## config.mk

```make
export PLATFORM = ihp-sg13g2
export DESIGN_NAME = imager_crop
export DESIGN_NICKNAME = d
export VERILOG_FILES = /design/src/rtl/imager_crop.sv
export SDC_FILE = /design/constraint.sdc
export NUM_CORES = 1
export LEC_CHECK = 0
export ABC_AREA = 1
export BUFFER_PORTS_ARGS = -buffer_cell sg13g2_buf_2
export CAP_MARGIN = 20
export CORE_MARGIN = 35
export CORE_UTILIZATION = 40
export DETAILED_ROUTE_END_ITERATION = 16
export MAX_ROUTING_LAYER = Metal4
export PLACE_DENSITY = 0.68
export SYNTH_ARGS = -nofsm -noshare
export SYNTH_HDL_FRONTEND = slang
export SYNTH_SLANG_ARGS = --single-unit
```

## constraint.sdc

```tcl
create_clock -name clk -period 2.8 [get_ports clk]
set_input_delay 0.14 -clock clk [delete_from_list [all_inputs] [get_ports clk]]
set_output_delay 0.14 -clock clk [all_outputs]
set_load 0.005 [all_outputs]
```

## src/rtl/imager_crop.sv

```systemverilog
// Streaming window crop: keeps a rectangular region of each frame and reports
// the kept geometry of the last completed frame on out_cols/out_rows.
`ifndef DTYPE_WIDTH
`define DTYPE_WIDTH 4
`endif
`ifndef DTYPE_FRAME_START
`define DTYPE_FRAME_START  4'h1
`define DTYPE_FRAME_END    4'h2
`define DTYPE_ROW_START    4'h3
`define DTYPE_ROW_END      4'h4
`define DTYPE_PIXEL        4'h5
`define DTYPE_HEADER_START 4'h6
`define DTYPE_HEADER       4'h7
`define DTYPE_HEADER_END   4'h8
`endif

module imager_crop #(
  parameter int DATA_WIDTH = 16,
  parameter int DIM_WIDTH  = 16
) (
  input  logic                    clk,
  input  logic                    resetb,
  input  logic                    enable,
  input  logic [DIM_WIDTH-1:0]    col_start,
  input  logic [DIM_WIDTH-1:0]    row_start,
  input  logic [DIM_WIDTH-1:0]    num_cols,
  input  logic [DIM_WIDTH-1:0]    num_rows,
  input  logic                    dvi,
  input  logic [`DTYPE_WIDTH-1:0] dtypei,
  input  logic [DATA_WIDTH-1:0]   datai,
  output logic                    dvo,
  output logic [`DTYPE_WIDTH-1:0] dtypeo,
  output logic [DATA_WIDTH-1:0]   datao,
  output logic [DIM_WIDTH-1:0]    out_cols,
  output logic [DIM_WIDTH-1:0]    out_rows
);

  localparam logic [DIM_WIDTH-1:0] ONE = DIM_WIDTH'(1);

  logic                    r_en;
  logic [DIM_WIDTH-1:0]    r_col_start;
  logic [DIM_WIDTH-1:0]    r_row_start;
  logic [DIM_WIDTH-1:0]    r_num_cols;
  logic [DIM_WIDTH-1:0]    r_num_rows;
  logic                    r_in_frame;
  logic                    r_in_row;
  logic [DIM_WIDTH-1:0]    r_row_cnt;
  logic [DIM_WIDTH-1:0]    r_col_cnt;
  logic [DIM_WIDTH-1:0]    r_pix_cnt;
  logic [DIM_WIDTH-1:0]    r_kept_rows;
  logic [DIM_WIDTH-1:0]    r_last_cols;
  logic                    r_dvo;
  logic [`DTYPE_WIDTH-1:0] r_dtypeo;
  logic [DATA_WIDTH-1:0]   r_datao;
  logic [DIM_WIDTH-1:0]    r_out_cols;
  logic [DIM_WIDTH-1:0]    r_out_rows;

  logic [DIM_WIDTH:0]      w_row_lim;
  logic [DIM_WIDTH:0]      w_col_lim;
  logic                    w_win_ok;
  logic                    w_row_win;
  logic                    w_col_win;
  logic                    w_row_keep;
  logic                    w_pix_keep;
  logic                    w_open_kept;
  logic [DIM_WIDTH-1:0]    w_row_rel;
  logic [DATA_WIDTH-1:0]   w_rs_data;

  // Window limits are one bit wider so a window running past the top of the
  // counter range is clipped instead of wrapping back to row/column 0.
  assign w_row_lim   = {1'b0, r_row_start} + {1'b0, r_num_rows};
  assign w_col_lim   = {1'b0, r_col_start} + {1'b0, r_num_cols};
  assign w_win_ok    = (r_num_rows != '0) && (r_num_cols != '0);
  assign w_row_win   = w_win_ok && (r_row_cnt >= r_row_start) &&
                       ({1'b0, r_row_cnt} < w_row_lim);
  assign w_col_win   = w_win_ok && (r_col_cnt >= r_col_start) &&
                       ({1'b0, r_col_cnt} < w_col_lim);
  assign w_row_keep  = !r_en || w_row_win;
  assign w_pix_keep  = w_row_keep && (!r_en || w_col_win);
  assign w_open_kept = r_in_row && w_row_keep;
  assign w_row_rel   = r_row_cnt - r_row_start;
  assign w_rs_data   = r_en ? DATA_WIDTH'(w_row_rel) : datai;

  always_ff @(posedge clk or negedge resetb) begin
    if (!resetb) begin
      r_en        <= 1'b0;
      r_col_start <= '0;
      r_row_start <= '0;
      r_num_cols  <= '0;
      r_num_rows  <= '0;
      r_in_frame  <= 1'b0;
      r_in_row    <= 1'b0;
      r_row_cnt   <= '0;
      r_col_cnt   <= '0;
      r_pix_cnt   <= '0;
      r_kept_rows <= '0;
      r_last_cols <= '0;
      r_dvo       <= 1'b0;
      r_dtypeo    <= '0;
      r_datao     <= '0;
      r_out_cols  <= '0;
      r_out_rows  <= '0;
    end else begin
      r_dvo    <= 1'b0;
      r_dtypeo <= '0;
      r_datao  <= '0;
      if (dvi) begin
        case (dtypei)
          `DTYPE_FRAME_START: begin
            r_dvo       <= 1'b1;
            r_dtypeo    <= dtypei;
            r_datao     <= datai;
            r_en        <= enable;
            r_col_start <= col_start;
            r_row_start <= row_start;
            r_num_cols  <= num_cols;
            r_num_rows  <= num_rows;
            r_in_frame  <= 1'b1;
            r_in_row    <= 1'b0;
            r_row_cnt   <= '0;
            r_col_cnt   <= '0;
            r_pix_cnt   <= '0;
            r_kept_rows <= '0;
            r_last_cols <= '0;
          end
          `DTYPE_FRAME_END: begin
            r_dvo    <= 1'b1;
            r_dtypeo <= dtypei;
            r_datao  <= datai;
            // An unterminated row is closed here as if its ROW_END had arrived.
            if (r_in_frame) begin
              r_out_cols <= w_open_kept ? r_pix_cnt : r_last_cols;
              r_out_rows <= r_kept_rows + (w_open_kept ? ONE : '0);
            end
            r_in_frame <= 1'b0;
            r_in_row   <= 1'b0;
          end
          `DTYPE_ROW_START: begin
            if (r_in_frame) begin
              r_col_cnt <= '0;
              r_pix_cnt <= '0;
              r_in_row  <= 1'b1;
              if (w_row_keep) begin
                r_dvo    <= 1'b1;
                r_dtypeo <= dtypei;
                r_datao  <= w_rs_data;
              end
            end
          end
          `DTYPE_ROW_END: begin
            if (r_in_frame) begin
              r_row_cnt <= r_row_cnt + ONE;
              r_in_row  <= 1'b0;
              if (w_row_keep) begin
                r_kept_rows <= r_kept_rows + ONE;
                r_last_cols <= r_pix_cnt;
                r_dvo       <= 1'b1;
                r_dtypeo    <= dtypei;
                r_datao     <= datai;
              end
            end
          end
          `DTYPE_PIXEL: begin
            if (r_in_frame) begin
              r_col_cnt <= r_col_cnt + ONE;
              if (w_pix_keep) begin
                r_pix_cnt <= r_pix_cnt + ONE;
                r_dvo     <= 1'b1;
                r_dtypeo  <= dtypei;
                r_datao   <= datai;
              end
            end
          end
          default: begin
            r_dvo    <= 1'b1;
            r_dtypeo <= dtypei;
            r_datao  <= datai;
          end
        endcase
      end
    end
  end

  assign dvo      = r_dvo;
  assign dtypeo   = r_dtypeo;
  assign datao    = r_datao;
  assign out_cols = r_out_cols;
  assign out_rows = r_out_rows;

endmodule

```

==> key figures, run 1 <==
Outcome
  • Status: finished with violations
  • Failing checks: fanout limit

Placed design
  • Dpl cells: 1871
  • Port Buffer Count: 140
  • Dpl hpwl: 38700 um
  • Final Wtd Congestion: 0.650

Logic synthesis
  • Mux cell area share after synthesis: 0.0140
  • Dominant cell type by area after synthesis: dfrbpq_1
  • Yosys cell types: 32
  • Largest family of logic cells by synthesized area: simple AND/OR/NAND/NOR gates
  • XOR/XNOR share of the synthesized area: 0.0191
  • Syn Inst Count: 1676
  • Compound-Gate Fraction of Synth Area: 0.133
  • Ys Warns: 1
  • Top_reg_cell synth: dfrbpq_1
  • Syn_nets: 1764
  • Post-synthesis simple-gate area fraction: 0.299
  • Syn avg cell area: 13.2 um^2
  • Synth top area share: 0.445
  • Area contributors post-synth: dfrbpq_1 44%, nand2_1 14%, o21ai_1 7.3%
  • Mapped Area: 0.0220 mm^2
  • Yosys reg bits: 200
  • Register area share after synthesis: 0.445

Worst hold path
  • Tightest Hold Check Type: primary input to register

Flow run
  • Max cap viols: 0

Die
  • Top-level port count: 141
  • Die Area: 0.0929 mm^2
  • Die height: 305 um
  • Site Rows: 61
  • N_taps: 0
  • Die Wd: 305 um
  • Starting Density: 0.408
  • Core area: 0.0540 mm^2

Final layout
  • Synthesis-to-finish area growth: 21.8%
  • Fin cells: 2048
  • Share of cells above drive strength 1: 0.143
  • ANT cells: 0
  • Nets: 2130

Clocking
  • CTS tree: built
  • Worst skew pair latency: 380 ps
  • Clock transition at path regs: 30 ps
  • CTS Sinks: 200
  • Root Buffer: buf_8
  • Worst-case clock buffer depth: 3
  • H-tree Lvls: 5
  • Total CTS buffers: 49

Global routing
  • Number of global-route vias before repair: 11724
  • Global-route wire length before repair: 75100 um
  • Pin count of the biggest net entering global routing: 17
  • Grt total ovfl: 0
  • Initial antenna violation count: 0
  • Gr usage total: 0.0922

Route
  • Antenna-violating nets left: 0
  • Via Count: 11678
  • WL Metal4: 1150 um
  • Initial DRC Count: 497
  • Initial DRT Pass Iterations: 4
  • Wire length on Metal2: 24400 um
  • DRC violations left: 0
  • Routed Wire Length: 49000 um
  • Metal3 Wirelength: 23400 um
  • WL/cell: 23.9 um
  • Vias per Instance: 5.70

Setup path
  • CP Capture Type: register
  • Setup CP Type: register to register
  • Critical Path AT: 2910 ps
  • Crit-path slowest cell: dfrbpq_2
  • Worst-path fanout max: 7
  • CP required: 3050 ps
  • CP Launch Type: register
  • Cell repeated most along the worst path: nand2_2
  • Worst path max stage delay: 210 ps

STA
  • Fin crit share: 0.950
  • Final Hold Violating Endpoints: 0
  • # setup viols final: 0
  • Slew at the pin closest to its max-slew limit: 345 ps
  • Crit path time final: 2660 ps
  • Worst relative slew slack: 0.862
  • Worst Skew: 15.5 ps
  • Max-fanout violation count: 1
  • Max Clk Rate: 376 MHz
  • Max Slew Vio Count: 0

Power
  • Switching share of power: 0.249
  • NetSw: 2.34 mW
  • PnR Total Power: 9.42 mW
  • Combinational power share: 0.220
  • Internal power: 7.07 mW
  • Flop pwr share: 0.503
  • Clk pwr share: 0.277
  • Peak VDD IR: 6480 uV
  • PD cells: 351 mW/mm^2
  • Pleak: 1850 nW
-- flip-flops by register name, indices dropped and copies added (netlist names), 4 cells and up --
name / cells
r_row_start: 16
r_num_cols: 16
r_kept_rows: 16
r_last_cols: 16
r_col_start: 16
datao: 16
r_pix_cnt: 16
dtypeo: 4
r_num_rows: 16
r_row_cnt: 16
r_col_cnt: 16
out_rows: 16
out_cols: 16
-- final timing paths --
path / start / end / slack [ps] / depth (start not counted)
max in group asynchronous: resetb / r_num_cols[7] / 1890 / 5
worst max-delay path: r_row_start[1] / r_pix_cnt[12] / 140 / 29
worst max register to register: r_row_start[1] / r_pix_cnt[12] / 140 / 29
worst min register to register: out_cols[3] / out_cols[3] / 290 / 2
min in group asynchronous: resetb / r_num_rows[7] / 130 / 2
worst min-delay path: dtypei[0] / r_in_row / 50 / 3
-- power groups by stage --
stage,Sequential (mW),Clock (mW),Combinational [mW]
floorplan,4.67,0,1.40
global placement,4.76,0,1.87
detailed placement,4.76,0,1.90
CTS,4.73,2.65,1.99
global route,4.78,2.77,2.33
finish,4.73,2.61,2.07
-- timing repair --
item,CTS,global route
hold endpoints to repair,84,0
gates resized for setup,0,34
setup buffers,0,35
endpoints found under the setup margin,0,99
hold buffers,85,0
-- synth_stat cells, types with 7 or more instances --
master / count
o21ai_1: 177
buf_1: 39
mux2_1: 17
nor2b_1: 12
a21o_1: 11
a21oi_1: 103
nand2b_1: 27
nor3_1: 36
xor2_1: 7
nand2_2: 42
nand2_1: 427
nor4_1: 13
dfrbpq_1: 200
xnor2_1: 22
nor2_1: 152
nand3_1: 87
a22oi_1: 12
buf_8: 13
inv_1: 228
-- routing by layer --
| layer | vias to the layer above | GRT usage | share of wire |
|---|---|---|---|
| Metal1 | 6238 | - | - |
| Metal2 | 5256 | 0.151 | 0.50 |
| Metal3 | 184 | 0.119 | 0.48 |
| Metal4 | 0 | 0.000450 | 0.023 |
| Metal5 | - | - | 0 |
-- logic make-up (layout without fill, tap and decap cells) --
group / count (synthesis) / after routing
AOI/OAI and AO/OA: 311 / 311
xor gates and xnor gates: 29 / 29
buffers and inverters: 295 / 667
DFF: 200 / 200
muxes: 17 / 17
and+or+nand+nor: 824 / 824
-- critical path: cells and delay by family, from the launching register on --
kind	cells	cell delay, ps
flops	1	210
simple gates	24	1840
buf+inv	3	290
compound gates	2	220
-- cell type report --
type                       count  area [um^2]
clock buffer                  49         1500
clock inverter                 8         43.5
fill                        3211        27200
inverter                     232         1280
multi-input combinational   1181        10300
sequential                   200         9810
timing repair buffer         378         3910
-- cells in the final DEF, fill, tap and decap left out --
cell type,count
xnor2_1,22
buf_2,155
dlygate4sd3_1,85
nand2_2,45
nand2_1,424
inv_1,235
buf_16,16
nor2_2,8
inv_4,1
a21oi_2,8
nand2b_2,5
nand2b_1,27
buf_4,4
nand4_1,6
o21ai_1,177
nand3b_1,5
buf_1,129
inv_2,4
or2_1,3
buf_8,38
mux2_1,17
nor2b_2,1
a21o_1,11
a21oi_1,100
dfrbpq_1,193
nor4_1,13
a221oi_1,3
nor3_2,1
nor2b_1,12
nor2_1,150
a22oi_1,12
nand3_1,87
nor3_1,35
and2_1,2
dfrbpq_2,7
xor2_1,7
-- through the flow --
step                 util  setup WS, ps  hold slack, ps  instance area [um^2]  TNS (ps)
floorplan               -           508             219                 22000         0
global placement    0.436           159             276                 23500         0
detailed placement  0.436          33.1             281                 23500         0
CTS                 0.490          30.1            9.94                 26500         0
global route        0.497         -48.4            45.0                 26800      -873
finish              0.497           141            49.4                 26800         0
(Power assumes the default switching activity.)
==> run 2: changes to the inputs <==
--- a/config.mk
+++ b/config.mk
@@ -10,8 +10,8 @@
 export CAP_MARGIN = 20
 export CORE_MARGIN = 35
-export CORE_UTILIZATION = 40
+export CORE_UTILIZATION = 50
 export DETAILED_ROUTE_END_ITERATION = 16
 export MAX_ROUTING_LAYER = Metal4
-export PLACE_DENSITY = 0.68
+export PLACE_DENSITY = 0.8
 export SYNTH_ARGS = -nofsm -noshare
 export SYNTH_HDL_FRONTEND = slang
==> constraint.sdc (replaced) <==
create_clock -name clk -period 2.8 [get_ports clk]
set_input_delay 0.14 -clock clk [delete_from_list [all_inputs] [get_ports clk]]
set_output_delay 0.14 -clock clk [all_outputs]
set_load 0.02 [all_outputs]
==> run 2 against run 1 <==
  * The run still ends with fanout limit unresolved
  * Sequential cell count did not move
  * Cell count rose by 0.39%
  * Largest power group unchanged
  * Clock skew fell by 6.9 ps
  * Maximum frequency fell by 2.0%
  * Critical endpoint is now out_cols[7]
  * Global-route usage rose by 2.0 points
  * Clock-buffer cell count did not move
  * Combinational power rose by 14%
  * Critical path depth did not move
==> key figures, run 2 (synthesis gave the netlist of run 1 again) <==
Route
  • WL/cell: 25.1 um
  • Antenna-violating nets left: 0
  • Via Count: 12319
  • Initial DRT Pass Iterations: 5
  • Routed Wire Length: 51500 um
  • DRC violations left: 0
  • Initial DRC Count: 777
  • Vias per Instance: 5.99

Setup path
  • Crit-path slowest cell: dfrbpq_2
  • Critical Path AT: 2970 ps
  • CP required: 3050 ps
  • Setup CP Type: register to register
  • Worst path max stage delay: 200 ps
  • Cell repeated most along the worst path: nand2_2
  • CP Capture Type: register
  • CP Launch Type: register
  • Worst-path fanout max: 6

STA
  • Slew at the pin closest to its max-slew limit: 420 ps
  • Worst relative slew slack: 0.833
  • Max Clk Rate: 368 MHz
  • Max Slew Vio Count: 0
  • Hold WS: 45.7 ps
  • Max-fanout violation count: 1
  • Crit path time final: 2710 ps
  • Final Hold Violating Endpoints: 0
  • Setup ws final: 85.4 ps
  • RSZ-0062 raised after global routing: yes
  • Fin crit share: 0.970
  • Worst Skew: 8.63 ps
  • # setup viols final: 0

Die
  • Top-level port count: 141
  • Core area: 0.0428 mm^2
  • N_taps: 0
  • Die Wd: 280 um
  • Site Rows: 54
  • Die height: 280 um
  • Starting Density: 0.515
  • Die Area: 0.0784 mm^2

Final layout
  • Synthesis-to-finish area growth: 24.5%
  • Most common cell after layout, fill and taps aside: nand2_1
  • Most frequent cells in the layout: 402 x nand2_1, 236 x inv_1, 192 x dfrbpq_1
  • Nets: 2138
  • Share of cells above drive strength 1: 0.166
  • Final core occ: 0.641
  • ANT cells: 0
  • Final instance area: 0.0274 mm^2

Power
  • PD cells: 354 mW/mm^2
  • Pleak: 1170 nW
  • Peak VDD IR: 18100 uV
  • PnR Total Power: 9.71 mW

Clocking
  • Worst skew pair latency: 380 ps
  • CTS tree: built
  • Clock transition at path regs: 30 ps
  • Total CTS buffers: 49
  • CTS Sinks: 200
  • Worst-case clock buffer depth: 3
  • H-tree Lvls: 5
  • Root Buffer: buf_8

Global routing
  • Initial antenna violation count: 0
  • Pin count of the biggest net entering global routing: 17
  • Global-route wire length before repair: 76100 um
  • Gr usage total: 0.112
  • Grt total ovfl: 0
  • Metal3 GRT Util: 0.135
  • Number of global-route vias before repair: 11822
  • Metal4 GRT Util: 0.00219
  • GRT busiest layer: Metal2
  • Metal2 GRT Util: 0.195

Outcome
  • Failing checks: fanout limit
  • Status: finished with violations

Placed design
  • Worst slack at placement: -34.3 ps
  • Dpl cell area: 0.0234 mm^2
  • Final Wtd Congestion: 0.673
  • Dpl hpwl: 38400 um
  • Port Buffer Count: 140

Flow run
  • Max cap viols: 0

Worst hold path
  • Tightest Hold Check Type: primary input to register
-- run 2: cell types whose count changed in the layout (fill, tap and decap cells not counted), moves of 3 or more --
cell	change
buf_16	+3
buf_1	-10
a21oi_1	-8
buf_8	+17
a21oi_2	+8
buf_2	-5
nand2_1	-22
nand2_2	+22
-- run 2: area by class of cell --
type	instances	area, um^2
inverter	232	1280
clock inverter	8	43.5
sequential	200	9810
fill	2077	15400
multi-input combinational	1181	10400
timing repair buffer	386	4370
clock buffer	49	1500
-- run 2: layer usage --
| layer | wire, um | vias up |
|---|---|---|
| Metal1 | - | 6263 |
| Metal2 | 25800 | 5634 |
| Metal3 | 23100 | 422 |
| Metal4 | 2530 | 0 |
| Metal5 | 0 | - |
-- run 2: worst paths after layout --
kind	start	end	slack (ps)	depth (start not counted)
min in group asynchronous	resetb	datao[15]	200	2
worst max register to register	r_row_start[0]	out_cols[7]	90	29
worst max-delay path	r_row_start[0]	out_cols[7]	90	29
worst min-delay path	dvi	dvo	50	3
max in group asynchronous	resetb	r_last_cols[1]	1820	5
worst min register to register	out_cols[4]	out_cols[4]	290	2
-- run 2: stage by stage --
step	setup TNS [ps]	cells
after floorplan	0	1676
after global placement	0	1865
after detailed placement	-123	1865
after CTS	0	2009
after global routing	-5570	2056
final	0	2056
-- run 2: power by group --
| group | internal, mW | switching, mW |
|---|---|---|
| clock network | 1.71 | 0.898 |
| registers | 4.49 | 0.248 |
| logic | 1.01 | 1.36 |
-- run 2: what timing repair did --
action / CTS / global route
hold buffers: 86 / 0
setup endpoints to repair: 20 / 98
endpoints found under the hold margin: 85 / 0
gates resized for setup: 2 / 114
pin swaps: 1 / 30
setup buffers: 1 / 50
-- run 2: critical path, delay by kind of cell (launching register included) --
kind            cells  cell delay, ps
buf+inv             2             220
flops               1             200
simple gates       25            1880
compound gates      2             290
==> run 3: changes to the inputs <==
CORE_MARGIN = 24   (was 35)
CTS_BUF_LIST = sg13g2_buf_16   (was unset)
==> run 3 against run 2 <==
  * The flow finishes with violations (fanout limit, setup timing)
  * Sequential cell count is the same
  * Non-clock buffer count fell by 76
  * Hold slack worse by 26 ps
  * Sequential share of layout area rose by 1.1 points
  * Register-to-register slack worse by 100 ps
  * Maximum frequency is 3.6% lower
  * Die area fell by 15%
  * Clock power grew 37%
  * Critical path depth rose by 1
  * Cell count is 3.7% lower
  * First-iteration DRC count is 12% lower
  * Core utilization decreased by 1.9 points
  * Critical endpoint is now r_pix_cnt[8]
  * Largest cell class unchanged
  * Highest routed layer unchanged
==> key figures, run 3 (synthesis gave the netlist of run 1 again) <==
Final layout
  • Most common cell after layout, fill and taps aside: nand2_1
  • Nets: 2062
  • Share of cells above drive strength 1: 0.160
  • Synthesis-to-finish area growth: 20.7%
  • Fin cells: 1980
  • Most frequent cells in the layout: 413 x nand2_1, 236 x inv_1, 191 x dfrbpq_1
  • ANT cells: 0

Route
  • Via Count: 11866
  • Antenna-violating nets left: 0
  • Vias per Instance: 5.99
  • Routed Wire Length: 47400 um
  • Wire length on Metal2: 23800 um
  • WL/cell: 24.0 um
  • Initial DRT Pass Iterations: 5
  • DRC violations left: 0
  • Metal3 Wirelength: 21600 um
  • Initial DRC Count: 682
  • WL Metal4: 2010 um

Worst hold path
  • Tightest Hold Check Type: primary input to register

Die
  • Starting Density: 0.515
  • Die Wd: 258 um
  • Die Area: 0.0665 mm^2
  • Site Rows: 54
  • Core area: 0.0428 mm^2
  • N_taps: 0
  • Top-level port count: 141
  • Die height: 258 um

Setup path
  • Reg2Reg Depth: 30
  • CP endpoint: r_pix_cnt[8]
  • Worst-path fanout max: 8
  • Setup crit start: r_num_rows[0]
  • CP Launch Type: register
  • Reg2reg setup slack: -20 ps
  • Reg2reg end: r_pix_cnt[8]
  • Worst r2r src: r_num_rows[0]
  • Setup CP Type: register to register
  • Crit-path slowest cell: dfrbpq_2
  • CP Capture Type: register
  • Cell repeated most along the worst path: nand2_2
  • Critical Path AT: 2970 ps
  • Worst path max stage delay: 190 ps
  • CP required: 2950 ps

Global routing
  • Gr usage total: 0.125
  • Number of global-route vias before repair: 11512
  • Initial antenna violation count: 0
  • Grt total ovfl: 0
  • Global-route wire length before repair: 72900 um
  • Pin count of the biggest net entering global routing: 17

Clocking
  • Clock transition at path regs: 20 ps
  • CTS Sinks: 200
  • Worst skew pair latency: 290 ps
  • CTS tree: built
  • Worst-case clock buffer depth: 3
  • Total CTS buffers: 49
  • Root Buffer: buf_16
  • H-tree Lvls: 5

STA
  • # setup viols final: 2
  • Max Clk Rate: 355 MHz
  • Crit path time final: 2820 ps
  • Fin crit share: 1.01
  • Setup ws final: -15.5 ps
  • Max Slew Vio Count: 0
  • Slew at the pin closest to its max-slew limit: 410 ps
  • Worst Skew: 11.2 ps
  • Worst relative slew slack: 0.836
  • RSZ-0062 raised after global routing: yes
  • Max-fanout violation count: 1
  • Final setup TNS: -24.2 ps
  • Final Hold Violating Endpoints: 0

Outcome
  • Status: finished with violations
  • Failing checks: fanout limit, setup timing

Placed design
  • Final Wtd Congestion: 0.653
  • Dpl hpwl: 36200 um
  • Dpl cells: 1867
  • Port Buffer Count: 140

Power
  • PD cells: 395 mW/mm^2
  • Pleak: 1180 nW
  • Peak VDD IR: 8170 uV
  • PnR Total Power: 10.5 mW

Flow run
  • Max cap viols: 0
-- run 3: worst min path at each step --
stage	slack, ps	start	end	cells past startpoint
6_report	20	num_rows[11]	r_num_rows[11]	3
5_1_grt	2	num_cols[8]	r_num_cols[8]	3
4_1_cts	2	col_start[10]	r_col_start[10]	3
3_5_place_dp	280	r_last_cols[11]	r_last_cols[11]	2
3_3_place_gp	280	r_last_cols[1]	r_last_cols[1]	2
2_1_floorplan	220	dtypei[3]	dtypeo[3]	2
-- run 3: final cells by class --
| cell class | instances | area (um^2) |
|---|---|---|
| repair buffers | 310 | 2910 |
| flip-flops and latches | 200 | 9810 |
| fillers | 2269 | 16200 |
| clock inverters | 8 | 43.5 |
| multi-input cells | 1181 | 10300 |
| inverters | 232 | 1270 |
| clock buffers | 49 | 2220 |
-- run 3: stage by stage --
step	hold WS [ps]	worst slack (ps)	util	area [um^2]
finish	20.1	-15.5	0.621	26600
CTS	2.05	11.9	0.604	25900
global route	2.23	-193	0.621	26600
global placement	278	161	0.549	23500
detailed placement	281	23.0	0.549	23500
floorplan	219	508	-	22000
-- run 3: routing by layer --
layer / up-vias / share of wire / track usage
Metal1: 6105 / - / -
Metal2: 5383 / 0.50 / 0.217
Metal3: 378 / 0.46 / 0.151
Metal4: 0 / 0.042 / 0.00144
Metal5: - / 0 / -
-- run 3: critical path: cells and delay by family (launching register included) --
family	cells	cell delay (ps)
flops	1	190
buf+inv	2	170
compound gates	3	290
simple gates	25	2020
-- run 3: timing repair --
action | CTS | global route
hold buffers | 7 | 0
setup buffers | 0 | 49
hold endpoints to repair | 6 | 0
endpoints found under the setup margin | 0 | 100
resized for setup | 0 | 68
-- run 3: power by group --
group | internal, mW | switching (mW)
clock | 2.54 | 1.03
sequential | 4.49 | 0.242
combinational | 0.883 | 1.32
